## config.mk

```make
export PLATFORM = ihp-sg13g2
export DESIGN_NAME = quad_decoder
export DESIGN_NICKNAME = d
export VERILOG_FILES = /design/src/rtl/quad_decoder.sv
export SDC_FILE = /design/constraint.sdc
export NUM_CORES = 1
export LEC_CHECK = 0
export BUFFER_PORTS_ARGS = -buffer_cell sg13g2_buf_2
export CAP_MARGIN = 30
export CORE_UTILIZATION = 35
export CTS_CLUSTER_DIAMETER = 50
export DETAILED_ROUTE_END_ITERATION = 16
export GPL_TIMING_DRIVEN = 0
export PLACE_DENSITY = 0.61
export SLEW_MARGIN = 20
export SYNTH_ARGS = -nofsm -noshare
export SYNTH_HDL_FRONTEND = slang
export SYNTH_SLANG_ARGS = --single-unit
```

## constraint.sdc

```tcl
create_clock -name clk -period 1.9 [get_ports clk]
set_input_delay 0 -clock clk [delete_from_list [all_inputs] [get_ports clk]]
set_output_delay 0 -clock clk [all_outputs]
set_load 0.005 [all_outputs]
```

## src/rtl/quad_decoder.sv

```systemverilog
// Quadrature decoder: synchronizes and debounces raw A/B channels, then turns
// filtered Gray-code steps into one-clock Up/Down pulses (err on a double change).
module quad_decoder #(
  parameter int FILT_LEN = 4
) (
  input  logic       clk,
  input  logic       reset,
  input  logic       A_in,
  input  logic       B_in,
  input  logic       en,
  output logic       Up,
  output logic       Down,
  output logic       err,
  output logic       ready,
  output logic [2:0] state_dbg
);

  typedef enum logic [2:0] {
    INIT = 3'd0,
    S00  = 3'd1,
    S10  = 3'd2,
    S11  = 3'd3,
    S01  = 3'd4
  } state_t;

  localparam logic [3:0] LAST = 4'(FILT_LEN - 1);

  // Channel vectors are packed {A, B}; index 1 is A, index 0 is B.
  logic [1:0] sync1_q, sync1_d, sync2_q, sync2_d;
  logic [3:0] cnt_q [2];
  logic [3:0] cnt_d [2];
  logic [1:0] filt_q, filt_d;
  logic [3:0] stab_q, stab_d;
  state_t     state_q, state_d;
  logic       up_q, up_d, down_q, down_d, err_q, err_d, ready_q, ready_d;

  function automatic state_t enc(input logic [1:0] ab);
    case (ab)
      2'b00:   enc = S00;
      2'b10:   enc = S10;
      2'b11:   enc = S11;
      default: enc = S01;
    endcase
  endfunction

  function automatic logic [1:0] dec(input state_t s);
    case (s)
      S10:     dec = 2'b10;
      S11:     dec = 2'b11;
      S01:     dec = 2'b01;
      default: dec = 2'b00;
    endcase
  endfunction

  // Forward rotation is A leading B: 00 -> 10 -> 11 -> 01 -> 00.
  function automatic logic [1:0] fwd_next(input logic [1:0] ab);
    case (ab)
      2'b00:   fwd_next = 2'b10;
      2'b10:   fwd_next = 2'b11;
      2'b11:   fwd_next = 2'b01;
      default: fwd_next = 2'b00;
    endcase
  endfunction

  always_comb begin
    sync1_d = {A_in, B_in};
    sync2_d = sync1_q;
    filt_d  = filt_q;
    for (int i = 0; i < 2; i++) begin
      cnt_d[i] = '0;
      if (sync2_q[i] != filt_q[i]) begin
        // Accept on the clock the count would hit FILT_LEN; counter restarts.
        if (cnt_q[i] == LAST) filt_d[i] = sync2_q[i];
        else                  cnt_d[i] = cnt_q[i] + 4'd1;
      end
    end
  end

  always_comb begin
    logic [1:0] prev;
    logic [1:0] diff;
    state_d = state_q;
    stab_d  = stab_q;
    ready_d = ready_q;
    up_d    = 1'b0;
    down_d  = 1'b0;
    err_d   = 1'b0;
    prev    = dec(state_q);
    diff    = prev ^ filt_q;
    if (state_q == INIT) begin
      ready_d = 1'b0;
      if (sync2_q == filt_q) begin
        if (stab_q == LAST) begin
          state_d = enc(filt_q);
          ready_d = 1'b1;
          stab_d  = '0;
        end else begin
          stab_d = stab_q + 4'd1;
        end
      end else begin
        stab_d = '0;
      end
    end else begin
      state_d = enc(filt_q);
      if (diff == 2'b11) begin
        err_d = en;
      end else if (diff != 2'b00) begin
        up_d   = en & (filt_q == fwd_next(prev));
        down_d = en & (filt_q != fwd_next(prev));
      end
    end
  end

  always_ff @(posedge clk or negedge reset) begin
    if (!reset) begin
      sync1_q <= '0;
      sync2_q <= '0;
      cnt_q[0] <= '0;
      cnt_q[1] <= '0;
      filt_q  <= '0;
      stab_q  <= '0;
      state_q <= INIT;
      up_q    <= 1'b0;
      down_q  <= 1'b0;
      err_q   <= 1'b0;
      ready_q <= 1'b0;
    end else begin
      sync1_q <= sync1_d;
      sync2_q <= sync2_d;
      cnt_q[0] <= cnt_d[0];
      cnt_q[1] <= cnt_d[1];
      filt_q  <= filt_d;
      stab_q  <= stab_d;
      state_q <= state_d;
      up_q    <= up_d;
      down_q  <= down_d;
      err_q   <= err_d;
      ready_q <= ready_d;
    end
  end

  assign Up        = up_q;
  assign Down      = down_q;
  assign err       = err_q;
  assign ready     = ready_q;
  assign state_dbg = state_q;

endmodule

```

After elaboration in Yosys (flattened, before gate mapping)
Cells that the tools add are included.
{ "word_totals": {"output_inout_bits": 7, "ram_bits": 0, "in_bits": 5, "mem_bits_ro": 0, "latchBits": 0, "n_memories": 0, "regBits": 25} }
{ "op_classes": {"n_mux": 25, "div_mod_pow": 0, "reduce_logical": 7, "mul": 0, "add_sub_neg": 3, "n_lt_le_gt_ge": 0, "bitwise_logic": 3, "n_eq_ne": 18, "shifts": 0} }
{ "op_table": {"columns": ["operator", "count"], "rows": [
  ["4-bit two-way mux", 6],
  ["4-bit by 1-bit adder with 4-bit output, second input constant", 3],
  ["4-bit by 2-bit == test with 1-bit output, second input constant", 3],
  ["2-bit one-hot mux with 3 select lines", 2],
  ["2-bit == test, second input constant", 5],
  ["1-bit two-way mux", 10],
  ["3-bit two-way mux", 3],
  ["3-bit one-hot mux with 3 select lines", 1],
  ["3-bit by 2-bit == test with 1-bit output, second input constant", 2],
  ["2-bit two-way mux", 3],
  ["2-bit AND reduction", 3],
  ["2-bit == test", 2],
  ["2-bit zero test", 2],
  ["2-bit by 1-bit inequality test with 1-bit output, second input constant", 2],
  ["3-bit == test, second input constant", 1],
  ["3-bit zero test", 1],
  ["1-bit AND", 2],
  ["1-bit inequality test", 2],
  ["2-bit inequality test", 1],
  ["2-bit nonzero test", 1],
  ["2-bit bitwise XOR", 1]
]} }

Depth between registers and ports, before layout
Gate-level depths: netlist of run 1.
{ "depth": {"depth_word": 12, "depth_mapped": 5, "mapped_depth_nobuf": 4} }

Worst setup path before layout of run 1
No wires, ideal clock.
{ "synth_path": {"kind": "register -> register", "from": "register filt_q[0]", "to": "register state_q[2] (netlist: state_dbg[2])", "period_less_slack_ns": 0.910, "path_slack_ns": 0.990, "stages_incl_launch_ff": 6, "required_time_ns": 1.775, "setup_ns": 0.125, "path_buffers": 1, "arrival_time_ns": 0.785, "path_cell_list": "dfrbpq_1 buf_16 xnor2_1 and4_1 nor2_2 nor3_2"} }
{ "synth_via": {"elab_chain_cells": 5} }
{ "synth_lines": {"columns": ["item", "line_no", "text"], "rows": [
  ["start, declared", "32", "logic [1:0] filt_q, filt_d;"],
  ["start signal, assigned", "132", "filt_q <= filt_d;"],
  ["2-bit == test or 2-bit zero test (tied branches)", "38", "case (ab)"],
  ["3-bit one-hot mux with 3 select lines", "38", null],
  ["3-bit two-way mux", "93", "if (stab_q == LAST) begin"],
  ["3-bit two-way mux", "92", "if (sync2_q == filt_q) begin"],
  ["3-bit two-way mux", "90", "if (state_q == INIT) begin"],
  ["end signal, assigned", "134", "state_q <= state_d;"],
  ["end, declared", "34", "state_t state_q, state_d;"]
]} }
Several ways; a longest one is shown, not always the timed one. The select of a mux whose other input is x is not followed.
A chain may end at the register's enable or synchronous reset.

Final worst setup path of run 1
Same ends and word-level chain as after synthesis.

==> impl_metrics.csv, run 1 <==
group,metric,value,unit
drt,firstDrtPassIters,4,
sta,relSlewSlack,85.24,%
clocking,cts_tree,"done",
placed_design,place_congestion,0.4513,
sta,worst_pin_slew,0.3701,ns
sta,finalCriticalPeriod,1.230,ns
global_route,use_metal4,0.03702,%
global_route,global_route.usage.metal3,5.726,%
clocking,cts_root_buf,"buf_4",
clocking,clk_latency,0.20,ns
synth,ys_seq_area_share,55.97,%
clocking,cts_sinks,25,
clocking,clkSlewWorstSetupHoldPaths,0.05,ns
sta,hold_viol,0,
synth,synth_comb_area_leader,"simple AND/OR/NAND/NOR gates",
clocking,clock_path_buffers,2,
job,timing.max_cap.violations,0,
synth,synth_seq_cells,25,
worst_setup_path,r2r_slack,0.67,ns
worst_setup_path,cp-start-kind,"flop",
die,n_tap_cell,0,
global_route,antenna_found_initial,0,
synth,synth-simple-area-share,21.23,%
synth,synth_area_per_cell,18.70,sq um
drt,via_per_inst,6.020,
pwr,power_leakage,226.8,nW
finish,fin_cells,148,
synth,ys_top_cells_by_area,"dfrbpq_1 56%, nor2_1 4.6%, nor3_1 3.7%, o21ai_1 2.9%, buf_4 2.7%",
finish,multi_input_area,827.4,sq um
pwr,power,1.678,mW
finish,drive_above_1_share,18.92,%
global_route,grt_pass1_wl,5.508,mm
die,rows,20,
worst_setup_path,crit_arrival,1.31,ns
placed_design,dpl.hpwl,2.430,mm
synth,yosys.area.top_type,"dfrbpq_1",
drt,dr_total_vias,891,
sta,fmax,0.8128,GHz
drt,antenna_left,0,
placed_design,dp_cells,137,
worst_setup_path,cp.required,1.98,ns
finish,num_antenna_cells,0,
worst_setup_path,cp-end-kind,"flop",
finish,finalNetCount,152,
synth,yosysWarningCount,1,
sta,setup_violations,0,
die,dieHeight,114.1,um
finish,fill_cells,375,
worst_setup_path,r2r_cells,6,
drt,drtIter0Drc,85,
die,core_area,5951,sq um
clocking,htree_levels,2,
drt,wl,3.272,mm
sta,final_max_slew_viol_count,0,
min_path,hold_class,"primary input to async pin",
worst_setup_path,crit_path_end,"state_dbg[2]$_DFFE_PN0P_",
synth,synth_compound_area_share,7.788,%
worst_setup_path,r2r-start,"filt_q[0]$_DFFE_PN0P_",
sta,tns,0,ns
die,die_w,114.1,um
die,pin_count,12,
finish,syn_to_final_growth,13.85,%
clocking,numCtsBuffers,5,
drt,route.detailed.drc,0,
drt,wl_per_cell,22.11,um
worst_setup_path,r2r-end,"state_dbg[2]$_DFFE_PN0P_",
global_route,grt_util_metal2,10.66,%
clocking,cts_setup_buffers,0,
synth,synth_area,2188,sq um
pwr,power.density,673.8,nW/um^2
sta,skew,0.002317,ns
synth,synthCells,117,
die,fp.dieArea,13010,sq um
synth,synth-xor-area-share,5.307,%
worst_setup_path,critPathKind,"flop to flop",
sta,hold_ws,0.1562,ns
sta,grt_setup_unrepaired,"no",
pwr,irDropWorstVdd,7264,uV
global_route,grt_overflow,0,
finish,regArea,1225,sq um
worst_setup_path,cp_max_fo,8,
worst_setup_path,startpoint,"filt_q[0]$_DFFE_PN0P_",
global_route,grt_util_all_layers,3.955,%
global_route,busiest_layer,"Metal2",
global_route,first_global_vias,889,
synth,synth_mux_area_share,3.483,%
sta,drv_fanout,0,
die,start_util,36.77,%
placed_design,numPortBuffers,11,
global_route,grt_max_degree,9,
outcome,status,"finished, final reports clean",
synth,syn_nets,122,
synth,synth.distinct_cells,29,
synth,synth_top_area_share,55.97,%
sta,min_period_over_period,64.75,%
placed cells by master, fill, tap and decap left out, drive strengths merged, types with 2 or more instances in the layout:
cell and count:
buf 30, xnor2 4, o21ai 7, dlygate4sd3 3, inv 9, a21oi 4, a22oi 4, nor2 15
nand2 8, mux2 4, nand3 4, nor3 10, and2 3, xor2 4, nand2b 2, dfrbpq 25
nor2b 4
layout make-up:
cell class / instances / share of cell area (%)
Clock inverter: 3 / 0.6555
Timing Repair Buffer: 23 / 8.594
Multi-Input combinational cell: 81 / 33.21
Clock buffer: 5 / 2.913
Sequential cell: 25 / 49.16
Buffer: 5 / 4.152
Inverter: 6 / 1.311
report_power, final:
| part | internal, mW | switching (mW) | total, mW |
|---|---|---|---|
| sequential | 0.870 | 0.0588 | 0.929 |
| combinational | 0.266 | 0.259 | 0.525 |
| clock | 0.102 | 0.122 | 0.224 |
per-layer routing:
| layer | vias up | routed length (um) |
|---|---|---|
| Metal5 | - | 0 |
| Metal4 | 0 | 90 |
| Metal3 | 16 | 1438 |
| Metal2 | 398 | 1743 |
| Metal1 | 477 | - |
per-stage QoR:
stage	area, sq um	util (%)	setup WS [ns]
after CTS	2491	41.86	0.6648
after global routing	2491	41.86	0.5352
final	2491	41.86	0.6697
after global placement	2288	38.45	0.8577
after detailed placement	2353	39.54	0.6800
after floorplan	2188	-	0.9897
critical path: stages, from the launching register on:
cell and delay (ns):
dfrbpq_1 0.22, buf_16 0.09, buf_1 0.15, xnor2_1 0.29, and4_1 0.24, nor2_2 0.07, nor3_2 0.06
cell usage after synthesis:
cell	number
dfrbpq_1	25
nor2_1	14
nor3_1	9
nand2_1	7
o21ai_1	7
inv_1	6
a21oi_1	4
a22oi_1	4
buf_4	4
nand3_1	4
nor2b_1	4
xnor2_1	4
xor2_1	4
and2_1	3
mux2_1	2
mux2_2	2
nand2b_1	2
a21o_1	1
a221oi_1	1
and4_1	1
buf_16	1
nand2_2	1
nand3b_1	1
nand4_1	1
nor2_2	1
nor3_2	1
nor4_1	1
or2_2	1
or3_2	1
how the worst min path moves through the flow:
stage                     slack (ns)  depth (start not counted)                  endpoint  start
after detailed placement        0.09                          1      sync1_q[0]$_DFF_PN0_   B_in
final                           0.16                          2  state_dbg[0]$_DFFE_PN0P_  reset
after CTS                       0.17                          2  state_dbg[0]$_DFFE_PN0P_  reset
after floorplan                 0.03                          0      sync1_q[0]$_DFF_PN0_   B_in
after global placement          0.09                          1      sync1_q[1]$_DFF_PN0_   A_in
after global routing            0.18                          2  state_dbg[0]$_DFFE_PN0P_  reset
timing repair:
action | CTS | global route
resized for setup | 0 | 0
hold buffers | 3 | 0
endpoints found under the setup margin | 0 | 0
endpoints found under the hold margin | 5 | 0
sequential cells by signal, indices dropped and copies added, names as in the netlist:
register,cells
cnt_q,8
Down,1
sync1_q,2
ready,1
Up,1
sync2_q,2
err,1
filt_q,2
stab_q,4
state_dbg,3
cells by family after synthesis:
family / after synthesis
XOR/XNOR: 8
buffers and inverters: 11
AO/OA/AOI/OAI: 17
flip-flops: 25
multiplexers: 4
AND/OR/NAND/NOR: 52
(Power assumes the default switching activity.)
==> inputs of run 2 (changes only) <==
--- a/config.mk
+++ b/config.mk
@@ -11,7 +11,7 @@
 export CTS_CLUSTER_DIAMETER = 50
 export DETAILED_ROUTE_END_ITERATION = 16
 export GPL_TIMING_DRIVEN = 0
-export PLACE_DENSITY = 0.61
+export PLACE_DENSITY = 0.63
 export SLEW_MARGIN = 20
 export SYNTH_ARGS = -nofsm -noshare
 export SYNTH_HDL_FRONTEND = slang
==> constraint.sdc (replaced) <==
create_clock -name clk -period 1.05 [get_ports clk]
set_input_delay 0 -clock clk [delete_from_list [all_inputs] [get_ports clk]]
set_output_delay 0 -clock clk [all_outputs]
set_load 0.005 [all_outputs]
==> run 2 against run 1 <==
Against the previous run: sequential power is 82% higher; clock skew increased by 0.0021 ns; critical path depth stayed put; critical path type unchanged; critical endpoint is now err$_DFF_PN0_; combinational power up 90%; design area rose by 1.7%; clock-buffer cell count is the same; maximum frequency up 27%; largest power group unchanged.
==> impl_metrics.csv, run 2 (synthesized netlist as in run 1, its figures left out) <==
group,metric,value,unit
pwr,comb_power_share,32.4,%
global_route,first_global_vias,966,
global_route,grt_pass1_wl,5.558,mm
sta,drv_fanout,0,
clocking,cts_tree,"done",
finish,syn_to_final_growth,15.84,%
finish,drive_above_1_share,22.58,%
die,rows,20,
drt,wl,3.302,mm
drt,route.detailed.drc,0,
worst_setup_path,max_stage_delay,0.22,ns
worst_setup_path,r2r-start,"filt_q[1]$_DFFE_PN0P_",
clocking,clkSlewWorstSetupHoldPaths,0.05,ns
pwr,power_frac_clock,12.9,%
sta,finalCriticalPeriod,0.9660,ns
die,core_area,5951,sq um
clocking,cts_sinks,25,
drt,via_per_inst,5.858,
drt,drtIter0Drc,66,
drt,wl_per_cell,21.30,um
worst_setup_path,crit_path_end,"err$_DFF_PN0_",
outcome,status,"finished, final reports clean",
pwr,switching_share,26.27,%
worst_setup_path,cp-start-kind,"flop",
min_path,hold_class,"primary input to async pin",
finish,top_register,"cnt_q",
worst_setup_path,cp.required,1.13,ns
global_route,antenna_found_initial,0,
placed_design,dpl_worst_slack,-0.1896,ns
finish,mostFrequentLayoutCells,"24 x dfrbpq_1, 16 x buf_2, 13 x nor2_1",
die,die_w,114.1,um
finish,fin_cells,155,
sta,min_period_over_period,92.00,%
pwr,irDropWorstVdd,6251,uV
drt,antenna_left,0,
finish,final_util,42.59,%
worst_setup_path,cp-end-kind,"flop",
die,n_tap_cell,0,
placed_design,dp_cells,137,
die,pin_count,12,
sta,fmax,1.035,GHz
pwr,switching_power,0.8088,mW
clocking,clock_path_buffers,2,
die,dieHeight,114.1,um
clocking,cts_root_buf,"buf_4",
sta,relSlewSlack,85.54,%
drt,firstDrtPassIters,4,
clocking,clk_latency,0.19,ns
sta,worst_pin_slew,0.3627,ns
clocking,numCtsBuffers,5,
sta,setup_violations,0,
placed_design,place_congestion,0.4541,
die,fp.dieArea,13010,sq um
finish,largest_reg_flops,8,
worst_setup_path,r2r-end,"err$_DFF_PN0_",
job,timing.max_cap.violations,0,
global_route,grt_max_degree,9,
placed_design,numPortBuffers,11,
finish,final_common_cell,"dfrbpq_1",
die,start_util,36.77,%
finish,num_antenna_cells,0,
finish,finalNetCount,159,
sta,hold_viol,0,
pwr,power_leakage,225.5,nW
placed_design,dpl.hpwl,2.489,mm
pwr,power.density,1214,nW/um^2
worst_setup_path,crit_slowest_cell,"dfrbpq_1",
clocking,htree_levels,2,
drt,dr_total_vias,908,
sta,skew,0.004463,ns
pwr,pwr-share-seq,54.7,%
pwr,intPower,2.269,mW
worst_setup_path,cp_max_fo,8,
worst_setup_path,worstPathCellList,"buf_4, buf_2, nor2_1, nand3_1, a22oi_1, and2_1",
worst_setup_path,critPathKind,"flop to flop",
worst_setup_path,crit_arrival,1.04,ns
worst_setup_path,startpoint,"filt_q[1]$_DFFE_PN0P_",
sta,final_max_slew_viol_count,0,
worst_setup_path,r2r_cells,6,
worst_setup_path,r2r_slack,0.08,ns
global_route,grt_util_all_layers,3.883,%
sta,finalWorstSetupSlack,0.08401,ns
global_route,grt_overflow,0,
-- run 2: cell types whose count changed in the layout (fill, tap and decap cells not counted) --
| cell | before | now |
|---|---|---|
| buf_16 | 1 | 0 |
| nor2_1 | 14 | 13 |
| buf_2 | 11 | 16 |
| buf_1 | 9 | 11 |
| dfrbpq_2 | 0 | 1 |
| nor2_2 | 1 | 2 |
| buf_8 | 0 | 1 |
| dfrbpq_1 | 25 | 24 |
-- run 2: worst min path at each step --
stage          start                        to  slack [ns]  cells after the start
2_1_floorplan   B_in      sync1_q[0]$_DFF_PN0_        0.03                      0
5_1_grt        reset  state_dbg[0]$_DFFE_PN0P_        0.13                      2
3_5_place_dp    A_in      sync1_q[1]$_DFF_PN0_        0.09                      1
6_report       reset  state_dbg[0]$_DFFE_PN0P_        0.12                      2
4_1_cts        reset  state_dbg[0]$_DFFE_PN0P_        0.12                      2
3_3_place_gp    A_in      sync1_q[1]$_DFF_PN0_        0.09                      1
-- run 2: power groups by stage --
stage          clock network (mW)  registers (mW)  logic, mW
2_1_floorplan                   0            1.68      0.704
3_3_place_gp                    0            1.69      0.878
3_5_place_dp                    0            1.70      0.945
4_1_cts                     0.405            1.68       1.02
5_1_grt                     0.437            1.71       1.11
6_report                    0.396            1.69      0.997
-- run 2: through the flow --
stage	TNS (ns)	power, mW	hold slack, ns	area [sq um]
after floorplan	0	2.386	0.03223	2188
after detailed placement	-1.040	2.645	0.09221	2353
after global placement	0	2.570	0.09227	2288
final	0	3.078	0.1235	2535
after CTS	0	3.114	0.1234	2555
after global routing	-0.0002035	3.258	0.1287	2535
-- run 2: final cells by class --
cell class | instances | area [sq um]
fillers | 366 | 3417
plain buffers | 4 | 58.06
clock inverters | 3 | 16.33
clock buffers | 5 | 72.58
repair buffers | 31 | 297.6
multi-input cells | 81 | 831.0
flip-flops and latches | 25 | 1227
inverters | 6 | 32.66
-- run 2: routing by layer --
layer | track usage [%] | routed length, um
Metal5 | 0 | 0
Metal2 | 10.22 | 1861
Metal4 | 0 | 60
Metal3 | 5.839 | 1381
-- run 2: worst max-delay path, delay by kind of cell, from the launching register on --
| kind | cells | cell delay, ns |
|---|---|---|
| AO/OA/AOI/OAI | 1 | 0.10 |
| buffers and inverters | 2 | 0.21 |
| flip-flops | 1 | 0.22 |
| AND/OR/NAND/NOR | 3 | 0.32 |
-- run 2: repair_timing --
| item | 4_1_cts | 5_1_grt |
|---|---|---|
| hold buffers | 3 | 0 |
| endpoints found under the setup margin | 8 | 13 |
| endpoints found under the hold margin | 5 | 0 |
| pin swaps | 3 | 5 |
| resized for setup | 2 | 7 |
| setup buffers | 8 | 0 |
==> inputs of run 3 (changes only) <==
--- a/config.mk
+++ b/config.mk
@@ -10,8 +10,6 @@
 export CORE_UTILIZATION = 35
 export CTS_CLUSTER_DIAMETER = 50
 export DETAILED_ROUTE_END_ITERATION = 16
-export GPL_TIMING_DRIVEN = 0
-export PLACE_DENSITY = 0.63
 export SLEW_MARGIN = 20
 export SYNTH_ARGS = -nofsm -noshare
 export SYNTH_HDL_FRONTEND = slang
==> run 3 against run 2 <==
Against the previous run: maximum frequency rose by 2.0%; clock power down 3%; combinational power shrank 17%; register-to-register slack improved by 0.02 ns; global-route usage fell by 0.39 points; critical endpoint is now Down$_DFF_PN0_; largest power group unchanged.
==> impl_metrics.csv, run 3 (synthesized netlist as in run 1, its figures left out) <==
group,metric,value,unit
outcome,status,"finished, final reports clean",
drt,wl,2.977,mm
pwr,intPower,2.152,mW
global_route,grt_pass1_wl,4.975,mm
min_path,hold_class,"primary input to async pin",
pwr,pwr-share-seq,58.2,%
sta,relSlewSlack,90.96,%
worst_setup_path,crit_arrival,1.03,ns
worst_setup_path,r2r-end,"Down$_DFF_PN0_",
placed_design,place_congestion,0.4627,
clocking,cts_tree,"done",
pwr,power_frac_clock,13.2,%
job,timing.max_cap.violations,0,
clocking,numCtsBuffers,5,
global_route,first_global_vias,835,
finish,mostFrequentLayoutCells,"25 x dfrbpq_1, 14 x nor2_1, 12 x buf_2, 12 x buf_1",
die,n_tap_cell,0,
clocking,clk_latency,0.19,ns
worst_setup_path,critPathKind,"flop to flop",
worst_setup_path,r2r_slack,0.10,ns
drt,route.detailed.drc,0,
die,dieHeight,114.1,um
clocking,cts_root_buf,"buf_4",
finish,top_register,"cnt_q",
pwr,switching_power,0.7526,mW
worst_setup_path,r2r_cells,5,
drt,antenna_left,0,
die,die_w,114.1,um
placed_design,dpl.hpwl,2.282,mm
pwr,switching_share,25.91,%
worst_setup_path,r2r-start,"state_dbg[0]$_DFFE_PN0P_",
clocking,clock_path_buffers,2,
finish,num_antenna_cells,0,
clocking,htree_levels,2,
sta,drv_fanout,0,
die,rows,20,
global_route,grt_overflow,0,
sta,setup_violations,0,
global_route,antenna_found_initial,0,
die,core_area,5951,sq um
global_route,grt_util_all_layers,3.496,%
sta,tns,0,ns
finish,drive_above_1_share,16.33,%
worst_setup_path,cp-start-kind,"flop",
sta,final_max_slew_viol_count,0,
worst_setup_path,crit_path_end,"Down$_DFF_PN0_",
finish,finalNetCount,151,
clocking,cts_setup_buffers,0,
pwr,power_leakage,230.4,nW
clocking,cts_sinks,25,
sta,min_period_over_period,90.24,%
worst_setup_path,cp_max_fo,8,
worst_setup_path,cp.required,1.13,ns
worst_setup_path,cp-end-kind,"flop",
sta,fmax,1.055,GHz
sta,worst_pin_slew,0.2267,ns
pwr,comb_power_share,28.6,%
sta,grt_setup_unrepaired,"no",
drt,dr_total_vias,837,
finish,largest_reg_flops,8,
worst_setup_path,startpoint,"state_dbg[0]$_DFFE_PN0P_",
drt,via_per_inst,5.694,
finish,syn_to_final_growth,10.53,%
placed_design,dpl_worst_slack,0.07303,ns
placed_design,numPortBuffers,11,
pwr,irDropWorstVdd,5732,uV
finish,final_common_cell,"dfrbpq_1",
sta,skew,0.004407,ns
drt,wl_per_cell,20.25,um
die,start_util,36.77,%
global_route,grt_max_degree,9,
drt,firstDrtPassIters,4,
die,fp.dieArea,13010,sq um
die,pin_count,12,
clocking,clkSlewWorstSetupHoldPaths,0.05,ns
sta,finalWorstSetupSlack,0.1025,ns
sta,hold_viol,0,
pwr,power.density,1201,nW/um^2
drt,drtIter0Drc,107,
sta,finalCriticalPeriod,0.9475,ns
==> run 3: worst max-delay path: stages, from the launching register on <==
cell and delay [ns]:
dfrbpq_1 0.22, buf_1 0.18, xor2_1 0.17, o21ai_1 0.10
a22oi_1 0.12, nor2b_1 0.05
==> run 3: power by group through the flow <==
stage	combinational, mW	clock [mW]	sequential (mW)
floorplan	0.704	0	1.68
global placement	0.787	0	1.70
global route	0.932	0.436	1.71
finish	0.831	0.383	1.69
detailed placement	0.813	0	1.71
CTS	0.834	0.397	1.69
==> run 3: per-layer routing <==
| metal | up-vias | global-route usage [%] | wire length [um] |
|---|---|---|---|
| Metal5 | - | 0 | 0 |
| Metal3 | 17 | 5.045 | 1229 |
| Metal2 | 346 | 9.478 | 1686 |
| Metal4 | 0 | 0 | 62 |
| Metal1 | 474 | - | - |
==> run 3: through the flow <==
| stage | power [mW] | utilization (%) | std cells | hold WS, ns | area (sq um) |
|---|---|---|---|---|---|
| floorplan | 2.386 | - | 117 | 0.03223 | 2188 |
| global placement | 2.487 | 38.29 | 136 | 0.09105 | 2279 |
| detailed placement | 2.524 | 38.29 | 136 | 0.09103 | 2279 |
| CTS | 2.920 | 40.61 | 147 | 0.01506 | 2417 |
| global route | 3.076 | 40.64 | 147 | 0.01141 | 2419 |
| finish | 2.905 | 40.64 | 147 | 0.01466 | 2419 |
==> run 3: final cells by class <==
cell class                 count  area [sq um]
fill                         372          3533
sequential                    25          1225
multi-input combinational     81         827.4
timing repair buffer          27         244.9
clock buffer                   5         72.58
inverter                       6         32.66
clock inverter                 3         16.33
==> run 3: what timing repair did <==
item,CTS,global route
setup endpoints to repair,0,2
hold endpoints to repair,5,0
resized for setup,0,1
hold buffers,3,0
==> run 3: worst min-delay path by stage <==
stage / start / end / cells past startpoint
finish: reset / cnt_q[7]$_DFF_PN0_ / 1
global route: reset / cnt_q[7]$_DFF_PN0_ / 1
CTS: reset / cnt_q[7]$_DFF_PN0_ / 1
detailed placement: B_in / sync1_q[0]$_DFF_PN0_ / 1
global placement: A_in / sync1_q[1]$_DFF_PN0_ / 1
floorplan: B_in / sync1_q[0]$_DFF_PN0_ / 0
